**config.mk**
```make
export PLATFORM = asap7
export DESIGN_NAME = gtxe2_chnl_rx_sync_ctl
export DESIGN_NICKNAME = d
export VERILOG_FILES = /design/src/rtl/gtxe2_chnl_rx_sync_ctl_pkg.sv /design/src/rtl/gtxe2_chnl_rx_sync_ctl_errmon.sv /design/src/rtl/gtxe2_chnl_rx_sync_ctl.sv
export SDC_FILE = /design/constraint.sdc
export NUM_CORES = 1
export LEC_CHECK = 0
export BUFFER_PORTS_ARGS = -buffer_cell BUFx2_ASAP7_75t_R
export CORE_MARGIN = 0.75
export CORE_UTILIZATION = 30
export CORNER = TC
export DETAILED_ROUTE_END_ITERATION = 12
export RECOVER_POWER = 100
export SYNTH_ARGS = -nofsm -noshare
export SYNTH_HDL_FRONTEND = slang
export SYNTH_SLANG_ARGS = --single-unit
```
**constraint.sdc**
```tcl
# times in ps, capacitances in fF
create_clock -name clk -period 370 [get_ports clk]
set_input_delay 37 -clock clk [delete_from_list [all_inputs] [get_ports clk]]
set_output_delay 37 -clock clk [all_outputs]
set_load 2 [all_outputs]
```
**src/rtl/gtxe2_chnl_rx_sync_ctl_pkg.sv**
```systemverilog
// Shared definitions for the GTXE2 receive-channel link synchronisation controller.
package gtxe2_chnl_rx_pkg;

  // Controller states; the numeric values are visible on the state output port.
  typedef enum logic [1:0] {
    SYNC_IDLE    = 2'd0,
    SYNC_ALIGN   = 2'd1,
    SYNC_ACQUIRE = 2'd2,
    SYNC_SYNC    = 2'd3
  } sync_state_e;

  // Ceiling log2 used to size the counters; never returns less than one bit.
  function automatic int clog2(input int value);
    int result;
    int remaining;
    result    = 0;
    remaining = value - 1;
    while (remaining > 0) begin
      result    = result + 1;
      remaining = remaining >> 1;
    end
    if (result < 1) begin
      result = 1;
    end
    return result;
  endfunction

endpackage

```
**src/rtl/gtxe2_chnl_rx_sync_ctl_errmon.sv**
```systemverilog
// Leaky-bucket error monitor used while the link is in SYNC. Every errored
// word adds one credit and restarts the good-word run; each full run of clean
// words removes one credit. threshold_hit flags the errored word that would
// bring the credit count up to the drop threshold.
module gtxe2_chnl_rx_errmon
  import gtxe2_chnl_rx_pkg::*;
#(
  parameter int ERR_THRESH = 4,
  parameter int GOOD_RUN   = 16
) (
  input  logic clk,
  input  logic rst_n,
  input  logic err_w,
  input  logic clean_w,
  input  logic clear,
  output logic threshold_hit
);

  localparam int CredW = clog2(ERR_THRESH + 1);
  localparam int RunW  = clog2(GOOD_RUN + 1);

  localparam logic [CredW-1:0] CredLast = CredW'(ERR_THRESH - 1);
  localparam logic [CredW-1:0] CredMax  = CredW'(ERR_THRESH);
  localparam logic [RunW-1:0]  RunLast  = RunW'(GOOD_RUN - 1);

  logic [CredW-1:0] errCred_q;
  logic [CredW-1:0] errCred_d;
  logic [RunW-1:0]  runCnt_q;
  logic [RunW-1:0]  runCnt_d;

  // The drop decision is taken on the errored word itself so the owning FSM
  // can leave SYNC on the same edge the last credit would be added.
  always_comb begin
    threshold_hit = err_w && (errCred_q == CredLast);
  end

  // Credit and run bookkeeping; clear wins so counters start fresh on SYNC entry.
  always_comb begin
    errCred_d = errCred_q;
    runCnt_d  = runCnt_q;
    if (clear) begin
      errCred_d = '0;
      runCnt_d  = '0;
    end else if (err_w) begin
      runCnt_d = '0;
      if (errCred_q != CredMax) begin
        errCred_d = errCred_q + 1'b1;
      end
    end else if (clean_w) begin
      if (runCnt_q == RunLast) begin
        runCnt_d = '0;
        if (errCred_q != '0) begin
          errCred_d = errCred_q - 1'b1;
        end
      end else begin
        runCnt_d = runCnt_q + 1'b1;
      end
    end
  end

  // Counter registers with synchronous active-low reset.
  always_ff @(posedge clk) begin
    if (!rst_n) begin
      errCred_q <= '0;
      runCnt_q  <= '0;
    end else begin
      errCred_q <= errCred_d;
      runCnt_q  <= runCnt_d;
    end
  end

endmodule

```
**src/rtl/gtxe2_chnl_rx_sync_ctl.sv**
```systemverilog
// Link synchronisation controller for the GTXE2 receive channel. Sequences the
// comma aligner enables, watches the 8b/10b decoder status to declare or drop
// sync, and optionally flips lane polarity when alignment is never found.
module gtxe2_chnl_rx_sync_ctl
  import gtxe2_chnl_rx_pkg::*;
#(
  parameter int BYTES         = 2,
  parameter int ALIGN_TIMEOUT = 1024,
  parameter int ACQ_COMMAS    = 4,
  parameter int ERR_THRESH    = 4,
  parameter int GOOD_RUN      = 16,
  parameter int AUTO_POLARITY = 1
) (
  input  logic             clk,
  input  logic             rst_n,
  input  logic             enable,
  input  logic             rx_elecidle,
  input  logic             rx_byteisaligned,
  input  logic             rx_byterealign,
  input  logic [BYTES-1:0] rx_chariscomma,
  input  logic [BYTES-1:0] rx_disperr,
  input  logic [BYTES-1:0] rx_notintable,
  output logic             rx_commadeten,
  output logic             rx_pcommaalignen,
  output logic             rx_mcommaalignen,
  output logic             rx_polarity,
  output logic             link_up,
  output logic [1:0]       state,
  output logic [7:0]       flip_cnt
);

  localparam int TimerW = clog2(ALIGN_TIMEOUT);
  localparam int AcqW   = clog2(ACQ_COMMAS + 1);

  localparam logic [TimerW-1:0] TimerLast = TimerW'(ALIGN_TIMEOUT - 1);
  localparam logic [AcqW-1:0]   AcqLast   = AcqW'(ACQ_COMMAS - 1);

  sync_state_e       state_q;
  sync_state_e       state_d;
  logic [TimerW-1:0] timer_q;
  logic [TimerW-1:0] timer_d;
  logic [AcqW-1:0]   acqCnt_q;
  logic [AcqW-1:0]   acqCnt_d;
  logic              polarity_q;
  logic              polarity_d;
  logic [7:0]        flipCnt_q;
  logic [7:0]        flipCnt_d;

  logic errW;
  logic commaW;
  logic cleanW;
  logic monClear;
  logic thresholdHit;

  // Collapse the per-byte decoder flags into one status per received word.
  always_comb begin
    errW   = |(rx_disperr | rx_notintable);
    commaW = |rx_chariscomma;
    cleanW = !errW;
  end

  // Next-state logic. Timer and acquisition count default to zero so they are
  // cleared whenever their state is left; polarity and flip count only move on
  // an alignment timeout and survive everything except reset.
  always_comb begin
    state_d    = state_q;
    timer_d    = '0;
    acqCnt_d   = '0;
    polarity_d = polarity_q;
    flipCnt_d  = flipCnt_q;

    if (!enable || rx_elecidle) begin
      state_d = SYNC_IDLE;
    end else begin
      case (state_q)
        SYNC_IDLE: begin
          state_d = SYNC_ALIGN;
        end

        SYNC_ALIGN: begin
          if (rx_byteisaligned) begin
            state_d = SYNC_ACQUIRE;
          end else if (timer_q == TimerLast) begin
            if (AUTO_POLARITY != 0) begin
              polarity_d = !polarity_q;
              if (flipCnt_q != 8'hFF) begin
                flipCnt_d = flipCnt_q + 8'd1;
              end
            end
          end else begin
            timer_d = timer_q + 1'b1;
          end
        end

        SYNC_ACQUIRE: begin
          if (errW || rx_byterealign || !rx_byteisaligned) begin
            state_d = SYNC_ALIGN;
          end else if (commaW) begin
            if (acqCnt_q == AcqLast) begin
              state_d = SYNC_SYNC;
            end else begin
              acqCnt_d = acqCnt_q + 1'b1;
            end
          end else begin
            acqCnt_d = acqCnt_q;
          end
        end

        SYNC_SYNC: begin
          if (rx_byterealign || thresholdHit) begin
            state_d = SYNC_ALIGN;
          end
        end

        default: begin
          state_d = SYNC_IDLE;
        end
      endcase
    end
  end

  // The error monitor only counts words seen while staying in SYNC; entering
  // or leaving SYNC restarts it from zero.
  always_comb begin
    monClear = (state_q != SYNC_SYNC) || (state_d != SYNC_SYNC);
  end

  gtxe2_chnl_rx_errmon #(
    .ERR_THRESH (ERR_THRESH),
    .GOOD_RUN   (GOOD_RUN)
  ) u_errmon (
    .clk           (clk),
    .rst_n         (rst_n),
    .err_w         (errW),
    .clean_w       (cleanW),
    .clear         (monClear),
    .threshold_hit (thresholdHit)
  );

  // State and counter registers with synchronous active-low reset.
  always_ff @(posedge clk) begin
    if (!rst_n) begin
      state_q    <= SYNC_IDLE;
      timer_q    <= '0;
      acqCnt_q   <= '0;
      polarity_q <= 1'b0;
      flipCnt_q  <= '0;
    end else begin
      state_q    <= state_d;
      timer_q    <= timer_d;
      acqCnt_q   <= acqCnt_d;
      polarity_q <= polarity_d;
      flipCnt_q  <= flipCnt_d;
    end
  end

  // Receiver control outputs decoded from the registered state only.
  always_comb begin
    rx_commadeten    = (state_q != SYNC_IDLE);
    rx_pcommaalignen = (state_q == SYNC_ALIGN);
    rx_mcommaalignen = (state_q == SYNC_ALIGN);
    link_up          = (state_q == SYNC_SYNC);
    rx_polarity      = polarity_q;
    state            = state_q;
    flip_cnt         = flipCnt_q;
  end

endmodule

```
**asap7_excerpts/config.mk**
```make
# Excerpt of asap7/config.mk
# The design's config.mk overrides what is set with ?=.
export DONT_USE_CELLS          = *x1p*_ASAP7* *xp*_ASAP7*
export DONT_USE_CELLS          += SDF* ICG*
export IO_PLACER_H             ?= M4
export IO_PLACER_V             ?= M5
export PLACE_DENSITY ?= 0.60
export MIN_ROUTING_LAYER       ?= M2
export MIN_CLK_ROUTING_LAYER   ?= M4
export MAX_ROUTING_LAYER       ?= M7
```
**asap7_excerpts/tech.lef**
```lef
# Excerpt of asap7/lef/asap7_tech_1x_201209.lef
LAYER M2
  TYPE ROUTING ;
  DIRECTION HORIZONTAL ;
  WIDTH 0.018 ;
  PITCH 0.045 0.036 ;
END M2
LAYER M3
  TYPE ROUTING ;
  DIRECTION VERTICAL ;
  PITCH 0.036 ;
  WIDTH 0.018 ;
END M3
LAYER M4
  TYPE ROUTING ;
  DIRECTION HORIZONTAL ;
  PITCH 0.048 ;
  WIDTH 0.024 ;
END M4
LAYER M5
  TYPE ROUTING ;
  DIRECTION VERTICAL ;
  PITCH 0.048 ;
  WIDTH 0.024 ;
END M5
LAYER M6
  TYPE ROUTING ;
  DIRECTION HORIZONTAL ;
  PITCH 0.064 ;
  WIDTH 0.032 ;
END M6
LAYER M7
  TYPE ROUTING ;
  DIRECTION VERTICAL ;
  PITCH 0.064 ;
  WIDTH 0.032 ;
  TYPE ROUTING ;
  DIRECTION VERTICAL ;
END M7
# Excerpt of asap7/lef/asap7sc7p5t_28_R_1x_220121a.lef
SITE asap7sc7p5t
  CLASS CORE ;
  SIZE 0.054 BY 0.270 ;
END asap7sc7p5t
```
**asap7_excerpts/setRC.tcl**
```tcl
# Excerpt of asap7/setRC.tcl
# Resistance in kohm and capacitance in fF, per um of wire. Final timing uses extracted values instead.
set_layer_rc -layer M2 -resistance 4.62311E-02 -capacitance 1.84542E-01
set_layer_rc -layer M3 -resistance 3.63251E-02 -capacitance 1.53955E-01
set_layer_rc -layer M4 -resistance 2.03083E-02 -capacitance 1.89434E-01
set_layer_rc -layer M5 -resistance 1.93005E-02 -capacitance 1.71593E-01
set_layer_rc -layer M6 -resistance 1.18619E-02 -capacitance 1.76146E-01
set_layer_rc -layer M7 -resistance 1.25311E-02 -capacitance 1.47030E-01
set_wire_rc -signal -resistance 3.23151E-02 -capacitance 1.73323E-01
set_wire_rc -clock -resistance 5.13971E-02 -capacitance 1.44549E-01
```
**asap7_excerpts/cells.lib**
```liberty
/* Parts of the Liberty data used for synthesis and timing (excerpt, values as in the source).
   Cells: for some kinds of gate, the type with the most instances after synthesis of run 1. It also
   covers part of the worst setup path after synthesis of run 1. Delay tables are given for some
   arcs of that path, cut to the rows and columns near its slews and loads. Where several tables fit
   an arc's edges, the slowest sets its delay; tables that set no delay on this path are left out.
   Units and nominal conditions, the same in each file, are given once. Other cells, attributes and
   tables are omitted. */
/* asap7/lib/NLDM/asap7sc7p5t_AO_RVT_TT_nldm_211120.lib.gz */
library (asap7sc7p5t_AO_RVT_TT_nldm_211120) {
  delay_model : table_lookup;
  capacitive_load_unit (1,ff);
  leakage_power_unit : "1pW";
  time_unit : "1ps";
  voltage_unit : "1V";
  nom_temperature : 25;
  nom_voltage : 0.7;
  operating_conditions (PVT_0P7V_25C) {
    process : 1;
    temperature : 25;
    voltage : 0.7;
  }
  lu_table_template (delay_template_7x7_x1) {
    variable_1 : input_net_transition;
    variable_2 : total_output_net_capacitance;
  }
  cell (AOI221x1_ASAP7_75t_R) {
    area : 0.20412;
    pin (Y) {
      direction : output;
      function : "(!A1 * !B1 * !C) + (!A1 * !B2 * !C) + (!A2 * !B1 * !C) + (!A2 * !B2 * !C)";
      max_capacitance : 46.08;
      timing () {
        related_pin : "A2";
        timing_sense : negative_unate;
        timing_type : combinational;
        when : "(A1 * B1 * !B2 * !C)";
        cell_rise (delay_template_7x7_x1) {
          index_1 ("10, 20");
          index_2 ("0.72, 1.44");
          values ( \
            "15.8554, 20.0742", \
            "18.1658, 22.3926" \
          );
        }
      }
    }
    pin (A1) {
      direction : input;
      capacitance : 0.882277;
    }
    pin (A2) {
      direction : input;
      capacitance : 0.835462;
    }
    pin (B1) {
      direction : input;
      capacitance : 0.88196;
    }
    pin (B2) {
      direction : input;
      capacitance : 0.841105;
    }
    pin (C) {
      direction : input;
      capacitance : 0.869254;
    }
  }
}
/* asap7/lib/NLDM/asap7sc7p5t_INVBUF_RVT_TT_nldm_220122.lib.gz */
library (asap7sc7p5t_INVBUF_RVT_TT_nldm_211120) {
  lu_table_template (delay_template_7x7_x1) {
    variable_1 : input_net_transition;
    variable_2 : total_output_net_capacitance;
  }
  cell (BUFx3_ASAP7_75t_R) {
    area : 0.08748;
    pin (Y) {
      direction : output;
      function : "A";
      max_capacitance : 92.16;
      timing () {
        related_pin : "A";
        timing_sense : positive_unate;
        timing_type : combinational;
        cell_fall (delay_template_7x7_x1) {
          index_1 ("10, 20");
          index_2 ("2.88, 5.76, 11.52");
          values ( \
            "20.5664, 24.3236, 30.9962", \
            "24.2364, 27.9728, 34.4761" \
          );
        }
      }
    }
    pin (A) {
      direction : input;
      capacitance : 0.62959;
    }
  }
  cell (INVx1_ASAP7_75t_R) {
    area : 0.04374;
    leakage_power () {
      value : 51.1588;
    }
    pin (Y) {
      direction : output;
      function : "!A";
      max_capacitance : 46.08;
    }
    pin (A) {
      direction : input;
      capacitance : 0.619928;
    }
  }
}
/* asap7/lib/NLDM/asap7sc7p5t_OA_RVT_TT_nldm_211120.lib.gz */
library (asap7sc7p5t_OA_RVT_TT_nldm_211120) {
  cell (OAI21x1_ASAP7_75t_R) {
    area : 0.11664;
    leakage_power () {
      value : 140.085;
    }
    pin (Y) {
      direction : output;
      function : "(!A1 * !A2) + (!B)";
      max_capacitance : 46.08;
    }
    pin (A1) {
      direction : input;
      capacitance : 1.1124;
    }
    pin (A2) {
      direction : input;
      capacitance : 0.952497;
    }
    pin (B) {
      direction : input;
      capacitance : 1.25069;
    }
  }
}
/* asap7/lib/NLDM/asap7sc7p5t_SEQ_RVT_TT_nldm_220123.lib */
library (asap7sc7p5t_SEQ_RVT_TT_nldm_220123) {
  lu_table_template (delay_template_7x7) {
    variable_1 : input_net_transition;
    variable_2 : total_output_net_capacitance;
  }
  cell (DFFHQNx1_ASAP7_75t_R) {
    area : 0.2916;
    leakage_power () {
      value : 229.737;
    }
    pin (QN) {
      direction : output;
      function : "IQN";
      max_capacitance : 46.08;
      timing () {
        related_pin : "CLK";
        timing_sense : non_unate;
        timing_type : rising_edge;
        cell_fall (delay_template_7x7) {
          index_1 ("5, 10, 20");
          index_2 ("2.88, 5.76, 11.52");
          values ( \
            "58.9449, 71.3712, 92.0028", \
            "60.6831, 73.1098, 93.7363", \
            "63.9543, 76.3841, 97.0178" \
          );
        }
      }
    }
    pin (CLK) {
      direction : input;
      capacitance : 0.474736;
    }
    pin (D) {
      direction : input;
      capacitance : 0.558822;
    }
    ff (IQN,IQNN) {
      clocked_on : "CLK";
      next_state : "!D";
    }
  }
}
/* asap7/lib/NLDM/asap7sc7p5t_SIMPLE_RVT_TT_nldm_211120.lib.gz */
library (asap7sc7p5t_SIMPLE_RVT_TT_nldm_211120) {
  lu_table_template (delay_template_7x7_x1) {
    variable_1 : input_net_transition;
    variable_2 : total_output_net_capacitance;
  }
  cell (AND3x1_ASAP7_75t_R) {
    area : 0.08748;
    leakage_power () {
      value : 100.76;
    }
    pin (Y) {
      direction : output;
      function : "(A * B * C)";
      max_capacitance : 46.08;
    }
    pin (A) {
      direction : input;
      capacitance : 0.589755;
    }
    pin (B) {
      direction : input;
      capacitance : 0.553015;
    }
    pin (C) {
      direction : input;
      capacitance : 0.55229;
    }
  }
  cell (OR4x1_ASAP7_75t_R) {
    area : 0.10206;
    leakage_power () {
      value : 88.8269;
    }
    pin (Y) {
      direction : output;
      function : "(A) + (B) + (C) + (D)";
      max_capacitance : 46.08;
      timing () {
        related_pin : "D";
        timing_sense : positive_unate;
        timing_type : combinational;
        cell_fall (delay_template_7x7_x1) {
          index_1 ("10, 20, 40");
          index_2 ("0.72, 1.44, 2.88, 5.76");
          values ( \
            "37.6846, 41.7428, 48.3407, 59.393", \
            "39.549, 43.6281, 50.2253, 61.2706", \
            "42.9612, 47.0284, 53.5922, 64.6341" \
          );
        }
      }
    }
    pin (A) {
      direction : input;
      capacitance : 0.596175;
    }
    pin (B) {
      direction : input;
      capacitance : 0.551855;
    }
    pin (C) {
      direction : input;
      capacitance : 0.547777;
    }
    pin (D) {
      direction : input;
      capacitance : 0.567232;
    }
  }
  cell (OR5x1_ASAP7_75t_R) {
    area : 0.11664;
    pin (Y) {
      direction : output;
      function : "(A) + (B) + (C) + (D) + (E)";
      max_capacitance : 46.08;
      timing () {
        related_pin : "B";
        timing_sense : positive_unate;
        timing_type : combinational;
        cell_fall (delay_template_7x7_x1) {
          index_1 ("20, 40");
          index_2 ("2.88, 5.76");
          values ( \
            "55.2629, 67.1346", \
            "59.5825, 71.4489" \
          );
        }
      }
      timing () {
        related_pin : "E";
        timing_sense : positive_unate;
        timing_type : combinational;
        cell_fall (delay_template_7x7_x1) {
          index_1 ("10, 20, 40");
          index_2 ("0.72, 1.44, 2.88");
          values ( \
            "46.5301, 51.051, 58.3369", \
            "48.4148, 52.9409, 60.2208", \
            "51.6454, 56.1852, 63.4548" \
          );
        }
      }
    }
    pin (A) {
      direction : input;
      capacitance : 0.516661;
    }
    pin (B) {
      direction : input;
      capacitance : 0.469667;
    }
    pin (C) {
      direction : input;
      capacitance : 0.468006;
    }
    pin (D) {
      direction : input;
      capacitance : 0.468636;
    }
    pin (E) {
      direction : input;
      capacitance : 0.505944;
    }
  }
}
```
# == Yosys cells after proc, flatten, opt, wreduce, memory -nomap -nowiden ==
# Cells that the tools add are included.
# word_totals
register_bits,32
output_inout_bits,15
elab_cells,66
# op_classes
add_sub_neg,6
n_eq_ne,12
n_mux,12
n_bitwise,6
reduce_logical,23
# op_table
cell,n
$mux 3,5
$mux 2,6
$add 10x1->10 const B,1
$eq 10x10->1 const B,1
$reduce_or 5->1,2
$add 8x1->8 const B,1
$ne 8x8->1 const B,1
$pmux 2 s4,1
$add 3x1->3 const B,2
$eq 3x2->1 const B,2
$reduce_bool 2->1,3
$reduce_or 2->1,3
$add 5x1->5 const B,1
$eq 5x4->1 const B,1
$logic_or 1x1->1,5
$not 1->1,5
$reduce_and 5->1,1
$eq 2x2->1 const B,2
$ne 2x2->1 const B,2
$reduce_and 4->1,1
$reduce_or 4->1,1
$logic_not 1->1,3
$ne 3x3->1 const B,1
$reduce_and 3->1,1
other kinds (7),7

# == Longest topological paths before layout ==
# Gate-level depths: netlist of run 1.
# logic_depth
ltp_word,10
ltp_mapped,6
mapped_depth_nobuf,5

# == Cells and area by module ==
# A second synthesis of run 1 with hierarchy kept.
# unflattened
cells_unflattened,189
area_unflattened_um2,23.722
# by_module_without_submodules
mod,instances,cells_each,area_per_inst_um2
gtxe2_chnl_rx_sync_ctl,1,138,17.627
gtxe2_chnl_rx_errmon,1,51,6.094

# == Least setup slack after synthesis of run 1 ==
# Ideal clock, no wire load.
# synth_path
path_type,register -> register
start,register timer_q[0]
end,"register flipCnt_q[6], in the netlist flip_cnt[6]"
setup_ps,21.4
t_arrival_ps,302.8
required_ps,348.6
setup_slack_ps,45.8
stages_incl_launch_ff,7
synth_period_minus_slack_ps,324.2
path_cell_list,DFFHQNx1 -> OR5x1 -> OR4x1 -> OR5x1 -> BUFx3 -> OR4x1 -> AOI221x1
# synth_between
elab_chain_len,2
# synth_lines
item,line_no,source
from (decl),gtxe2_chnl_rx_sync_ctl.sv:40,logic [TimerW-1:0] timer_q;
from (signal assigned),gtxe2_chnl_rx_sync_ctl.sv:150,timer_q <= timer_d;
$eq 10x10->1,gtxe2_chnl_rx_sync_ctl.sv:83,end else if (timer_q == TimerLast) begin
$reduce_and 5->1 (no source line),n/a,
to (signal assigned),gtxe2_chnl_rx_sync_ctl.sv:153,flipCnt_q <= flipCnt_d;
to (decl),gtxe2_chnl_rx_sync_ctl.sv:46,logic [7:0] flipCnt_q;
# Every way passes these cells.
# A chain may end at the register's enable or synchronous reset.

# == Final worst setup path of run 1 ==
# layout_path
start,register timer_q[1]
end,"register flipCnt_q[6], in the netlist flip_cnt[6]"
# Same word-level chain as after synthesis.

# == Cells and area after synthesis of run 1, for the excerpt's cell types ==
# synth_cells_by_type
lib_cell,n,area_um2
DFFHQNx1,32,9.331
INVx1,20,0.875
AND3x1,15,1.312
OR4x1,13,1.327
OAI21x1,9,1.050
OR5x1,4,0.467
AOI221x1,2,0.408
BUFx3,1,0.087
types not in the excerpt (14),75,7.509
all cells,171,22.366

# == Worst setup path after synthesis of run 1, arc by arc ==
# Ideal clock, no wire load.
# synth_launch
path_type,register -> register
launch_clock_arrival_ps,0.0
# synth_arcs
lib_cell,pins,edges,input_slew_ps,fanout,load_cap_fF,cell_delay_ps,t_out_ps
DFFHQNx1,CLK to QN,rise to fall,0.0,5,3.55,60.1,60.1
OR5x1,B to Y,fall to fall,39.2,6,4.13,64.6,124.7
OR4x1,D to Y,fall to fall,39.7,3,2.04,49.7,174.4
OR5x1,E to Y,fall to fall,23.4,1,0.63,48.4,222.8
BUFx3,A to Y,fall to fall,15.5,6,4.49,24.7,247.4
OR4x1,D to Y,fall to fall,14.8,1,0.84,39.2,286.7
AOI221x1,A2 to Y,fall to rise,15.2,1,0.56,16.1,302.8
# synth_capture
t_arrival_ps,302.8
required_ps,348.6
setup_slack_ps,45.8

==> flow_metrics.py, run 1 <==
metrics = {
    "drt": {
        "routedWlPerCell_um": 1.43,
        "route.detailed.drc": 0,
        "vias_per_cell": 6.12,
        "m4_length_um": 26,
        "drt-pass1-iter-count": 2,
        "wl_um": 374,
        "antenna_left": 0,
        "m2Wirelength_um": 169,
        "vias": 1597,
        "m3_length_um": 165,
        "drt-initial-drc-count": 27,
    },
    "worst_hold_path": {
        "hold_path_startpoint": "rst_n",
        "hold_class": "in2reg",
        "hold_end": "flip_cnt[5]",
        "hold_depth": 2,
    },
    "worst_setup_path": {
        "worst_r2r_endpoint": "flip_cnt[6]",
        "slowest_delay_ps": 70,
        "cp.arrival_ps": 374,
        "critPathMaxFanout": 6,
        "critPathCaptureType": "flop",
        "crit_type": "reg2reg",
        "crit_chain": "OR5x1 > OR4x1 > OR5x1 > OR4x1 > AOI221x1",
        "critical_path.slowest_cell": "OR5x1",
        "critPathBufInv": 0,
        "worstPathRequired_ps": 407,
        "reg2reg_setup_slack_ps": 33,
        "cpLargestDelayFamily": "simple AND/OR/NAND/NOR gates",
        "r2r_cells": 5,
        "r2r-start": "timer_q[1]",
        "start_kind": "flop",
    },
    "power": {
        "leakage_nw": 23.7,
        "switching_share": 0.206,
        "p_clk_frac": 0.445,
        "seqPwrFrac": 0.516,
        "peakVddDrop_mv": 1.81,
        "power_switching_uw": 40.7,
        "combinationalPowerShare": 0.039,
        "p_per_area_nw_per_um2": 7400,
        "internal-power_uw": 157,
    },
    "die": {
        "die_w_um": 10.1,
        "fp.dieH_um": 10.1,
        "fp.coreArea_um2": 71.9,
        "initial_core_util": 0.311,
        "die_area_um2": 103,
        "io-pin-count": 27,
        "rows": 31,
    },
    "sta": {
        "final-setup-viol-count": 0,
        "finalCriticalPeriod_ps": 337,
        "timing.final.ws_setup_ps": 33.3,
        "slew_violations": 0,
        "hold_viol": 0,
        "finClkSkew_ps": 4.86,
        "fin_crit_sh": 0.910,
        "slew-limit-headroom": 0.768,
        "setup-tns-final_ps": 0,
        "tightestPinTransition_ps": 74.3,
        "rsz0062_at_grt": "no",
        "timing.fmax_mhz": 2970,
    },
    "clock_network": {
        "post_cts_resized": 0,
        "cts_buffer_depth": 2,
        "cts_root_buf": "BUFx2",
        "cts_hold_buf": 0,
        "cts_tree": "built",
        "clkTransAtPathRegs_ps": 33,
        "clock-sinks": 32,
        "htreeDepth": 2,
        "numCtsBuffers": 5,
        "postCtsSetupBuffers": 0,
        "clkLatencyLatePin_ps": 51,
    },
    "yosys": {
        "syn_nets": 183,
        "synth_warnings": 1,
        "synth_area_per_cell_um2": 0.131,
        "synth_area_um2": 22.4,
        "synth.distinct_cells": 22,
        "synthCells": 171,
        "ys_seq_elements": 32,
        "yosysSeqAreaShare": 0.417,
    },
    "layout": {
        "drive_gt1_frac": 0.317,
        "nets": 211,
        "syn2layout_area_growth_pct": 19.4,
        "num_antenna_cells": 0,
    },
    "outcome": {
        "status": "complete, no violations",
    },
    "global_routing": {
        "grt_pass1_vias": 1529,
        "grtUsageTotal": 0.0477,
        "grt_max_degree": 15,
        "grt_pass1_wl_um": 620,
        "gr-total-overflow": 0,
    },
    "place": {
        "numPortBuffers": 26,
        "pre_cts_slack_ps": 36.5,
        "dp_hpwl_um": 279,
        "place.gp.congestion": 0.539,
    },
    "job": {
        "maxCapViolCount": 0,
    },
}
## cells in the final DEF, fill, tap and decap left out
cell,Yosys,final
DFFHQNx1,32,32
BUFx2,6,32
INVx1,20,20
AND3x1,15,15
OR4x1,13,13
OR3x1,10,10
NAND2x1,9,9
AND4x1,9,9
OAI21x1,9,9
AND2x2,8,8
NOR2x1,6,6
OR2x2,6,6
XOR2x2,5,5
OR5x1,4,4
OA211x2,4,4
AO21x1,4,4
XNOR2x2,3,3
OA21x2,2,2
NOR3x1,2,2
AOI221x1,2,2
AOI21x1,1,1
BUFx10,0,1
BUFx24,0,1
BUFx3,1,1
## worst max path at each step
stage / startpoint / endpoint / slack [ps] / cells past startpoint
after floorplan: timer_q[0] / flip_cnt[6] / 46 / 6
after global placement: timer_q[1] / flip_cnt[6] / 40 / 5
after detailed placement: timer_q[1] / flip_cnt[6] / 37 / 5
after CTS: timer_q[1] / flip_cnt[6] / 33 / 5
after global routing: timer_q[1] / flip_cnt[6] / 24 / 5
final: timer_q[1] / flip_cnt[6] / 33 / 5
## logic make-up (layout without fill, tap and decap cells)
| kind of cell | after synthesis | after routing | synth area share |
|---|---|---|---|
| AO/OA/AOI/OAI | 22 | 22 | 0.116 |
| XOR/XNOR | 8 | 8 | 0.0574 |
| buffers and inverters | 27 | 55 | 0.0626 |
| flip-flops | 32 | 32 | 0.417 |
| AND/OR/NAND/NOR | 82 | 82 | 0.347 |
## flip-flops by register name, summed over array words and instances (netlist names)
signal / cells
timer_q: 10
flip_cnt: 8
u_errmon.runCnt_q: 5
acqCnt_q: 3
u_errmon.errCred_q: 3
state: 2
rx_polarity: 1
## cells in the mapped netlist
master	instances	area (um^2)
DFFHQNx1	32	9.33
INVx1	20	0.875
AND3x1	15	1.31
OR4x1	13	1.33
OR3x1	10	0.875
AND4x1	9	0.919
NAND2x1	9	0.787
OAI21x1	9	1.05
AND2x2	8	0.700
BUFx2	6	0.437
NOR2x1	6	0.525
OR2x2	6	0.525
XOR2x2	5	0.802
AO21x1	4	0.350
OA211x2	4	0.467
OR5x1	4	0.467
XNOR2x2	3	0.481
AOI221x1	2	0.408
NOR3x1	2	0.321
OA21x2	2	0.204
AOI21x1	1	0.117
BUFx3	1	0.0875
## layout make-up
| class | instances | area, um^2 |
|---|---|---|
| Inverter | 20 | 0.875 |
| Clock buffer | 7 | 1.01 |
| Sequential cell | 32 | 9.33 |
| Tap cell | 62 | 1.81 |
| Multi-Input combinational cell | 112 | 11.6 |
| Fill cell | 362 | 45.2 |
| Timing Repair Buffer | 28 | 2.06 |
## power by group through the flow
stage | Clock (mW) | Sequential (mW) | Combinational, mW
final | 0.0879 | 0.102 | 0.00769
after global routing | 0.0917 | 0.102 | 0.00809
after CTS | 0.0891 | 0.102 | 0.00776
after detailed placement | 0 | 0.107 | 0.00771
after global placement | 0 | 0.107 | 0.00769
after floorplan | 0 | 0.106 | 0.00457
## routing by layer
layer,track usage,share of wire,vias to the layer above
M7,0,0,-
M6,0,0,0
M5,0.0207,0.035,0
M4,0.0187,0.070,19
M3,0.0862,0.44,70
M2,0.109,0.45,855
M1,-,-,653
## stage by stage
step | total power, mW | hold WS (ps) | cells | utilization | instance area (um^2)
after detailed placement | 0.114 | 61.0 | 254 | 0.358 | 25.7
after floorplan | 0.111 | 41.4 | 171 | - | 22.4
after global placement | 0.114 | 61.3 | 254 | 0.358 | 25.7
after CTS | 0.199 | 15.5 | 261 | 0.372 | 26.7
final | 0.198 | 16.4 | 261 | 0.372 | 26.7
after global routing | 0.202 | 13.5 | 261 | 0.372 | 26.7
Power figures use the tool's default switching activity.
==> run 2, diff against run 1 <==
--- a/config.mk
+++ b/config.mk
@@ -5,12 +5,14 @@
 export SDC_FILE = /design/constraint.sdc
 export NUM_CORES = 1
 export LEC_CHECK = 0
+export ABC_CLOCK_PERIOD_IN_PS = 370
 export BUFFER_PORTS_ARGS = -buffer_cell BUFx2_ASAP7_75t_R
 export CORE_MARGIN = 0.75
 export CORE_UTILIZATION = 30
 export CORNER = TC
 export DETAILED_ROUTE_END_ITERATION = 12
 export RECOVER_POWER = 100
+export REMOVE_ABC_BUFFERS = 1
 export SYNTH_ARGS = -nofsm -noshare
 export SYNTH_HDL_FRONTEND = slang
 export SYNTH_SLANG_ARGS = --single-unit
==> run 2 against run 1 <==
Clock skew down 0.83 ps. Sequential power barely moved. Register-to-register slack about the same. Clock power fell by 35%. Die area unchanged. Combinational power barely moved.
==> flow_metrics.py, run 2 (synthesis gave the netlist of run 1 again) <==
metrics = {
    "outcome": {
        "status": "complete, no violations",
    },
    "drt": {
        "routedWlPerCell_um": 1.40,
        "route.detailed.drc": 0,
        "drt-initial-drc-count": 15,
        "vias": 1555,
        "drt-pass1-iter-count": 3,
        "antenna_left": 0,
        "vias_per_cell": 5.96,
        "wl_um": 366,
    },
    "power": {
        "leakage_nw": 22.8,
        "peakVddDrop_mv": 1.69,
        "power_uw": 167,
        "p_per_area_nw_per_um2": 6360,
    },
    "clock_network": {
        "htreeDepth": 2,
        "cts_buffer_depth": 2,
        "clkLatencyLatePin_ps": 50,
        "clock-sinks": 32,
        "post_cts_resized": 0,
        "clkTransAtPathRegs_ps": 29,
        "cts_root_buf": "BUFx2",
        "cts_hold_buf": 0,
        "cts_tree": "built",
        "numCtsBuffers": 5,
        "postCtsSetupBuffers": 0,
    },
    "sta": {
        "setup-tns-final_ps": 0,
        "timing.fmax_mhz": 2980,
        "tightestPinTransition_ps": 72.1,
        "finClkSkew_ps": 4.03,
        "final-setup-viol-count": 0,
        "slew-limit-headroom": 0.775,
        "rsz0062_at_grt": "no",
        "fin_crit_sh": 0.908,
        "finalCriticalPeriod_ps": 336,
        "slew_violations": 0,
        "hold_viol": 0,
    },
    "layout": {
        "syn2layout_area_growth_pct": 17.4,
        "layout_commonest_cell": "BUFx2",
        "fillers": 354,
        "largest_reg_flops": 10,
        "layout_common_cells": "33 x BUFx2, 32 x DFFHQNx1, 20 x INVx1, 15 x AND3x1, 13 x OR4x1",
        "nets": 210,
        "num_antenna_cells": 0,
        "regMostFlops": "timer_q",
        "drive_gt1_frac": 0.317,
        "fin_area_um2": 26.3,
    },
    "worst_setup_path": {
        "crit_chain": "OR5x1 > OR4x1 > OR5x1 > OR4x1 > AOI221x1",
        "crit_type": "reg2reg",
        "critPathBufInv": 0,
        "worstPathRequired_ps": 407,
        "critical_path.slowest_cell": "OR5x1",
        "slowest_delay_ps": 70,
        "start_kind": "flop",
        "cp.arrival_ps": 372,
        "cpLargestDelayFamily": "simple AND/OR/NAND/NOR gates",
        "critPathMaxFanout": 6,
        "r2r_cells": 5,
        "critPathCaptureType": "flop",
        "r2r-start": "timer_q[1]",
        "reg2reg_setup_slack_ps": 34,
        "worst_r2r_endpoint": "flip_cnt[6]",
    },
    "die": {
        "rows": 31,
        "initial_core_util": 0.311,
        "fp.coreArea_um2": 71.9,
        "die_w_um": 10.1,
        "io-pin-count": 27,
        "fp.dieH_um": 10.1,
        "die_area_um2": 103,
    },
    "place": {
        "numPortBuffers": 26,
        "dp_hpwl_um": 271,
        "place.gp.congestion": 0.530,
        "place_area_um2": 25.6,
    },
    "job": {
        "maxCapViolCount": 0,
    },
    "global_routing": {
        "grt_max_degree": 15,
        "grt_pass1_wl_um": 619,
        "gr-total-overflow": 0,
        "grt_pass1_vias": 1408,
        "grtUsageTotal": 0.0467,
    },
    "worst_hold_path": {
        "hold_class": "in2reg",
        "hold_end": "flip_cnt[1]",
        "hold_path_startpoint": "rst_n",
        "hold_depth": 2,
    },
}
[run 2: layout make-up]
class,count,area [um^2],area share
clock buffers,8,0.627,0.0239
inverters,20,0.875,0.0333
multi-input cells,112,11.6,0.443
flip-flops and latches,32,9.33,0.355
well taps,62,1.81,0.0689
repair buffers,27,1.98,0.0755
[run 2: through the flow]
step                hold slack (ps)  worst slack (ps)   util  instances
floorplan                      38.9              46.8      -        164
global placement               61.1              39.6  0.357        253
detailed placement             61.3              36.9  0.357        253
CTS                            16.8              34.7  0.365        261
global route                   14.8              26.8  0.365        261
finish                         17.8              34.2  0.365        261
[run 2: worst max path at each step]
stage / from / to / slack, ps / cells after the start
final: timer_q[1] / flip_cnt[6] / 34 / 5
after global placement: timer_q[1] / flip_cnt[6] / 40 / 5
after floorplan: timer_q[0] / flip_cnt[6] / 47 / 5
after CTS: timer_q[1] / flip_cnt[6] / 35 / 5
after global routing: timer_q[1] / flip_cnt[6] / 27 / 5
after detailed placement: timer_q[1] / flip_cnt[6] / 37 / 5
[run 2: worst register-to-register path: cells and delay by family (launching register included)]
| family | cells | stage delay, ps |
|---|---|---|
| simple gates | 4 | 238 |
| flops | 1 | 68 |
| compound gates | 1 | 17 |
[run 2: metal layers]
layer	up-vias	track usage	wire, um
M7	-	0	0
M6	0	0	0
M5	0	0.0140	8
M4	17	0.0235	27
M3	61	0.0728	152
M2	825	0.121	178
M1	652	-	-
[run 2: power by group]
part           internal, mW  leakage [nW]  total (mW)  switching, mW
clock                0.0239         0.614      0.0571         0.0332
sequential            0.102          7.00       0.102       0.000396
combinational       0.00348          15.2     0.00768        0.00419
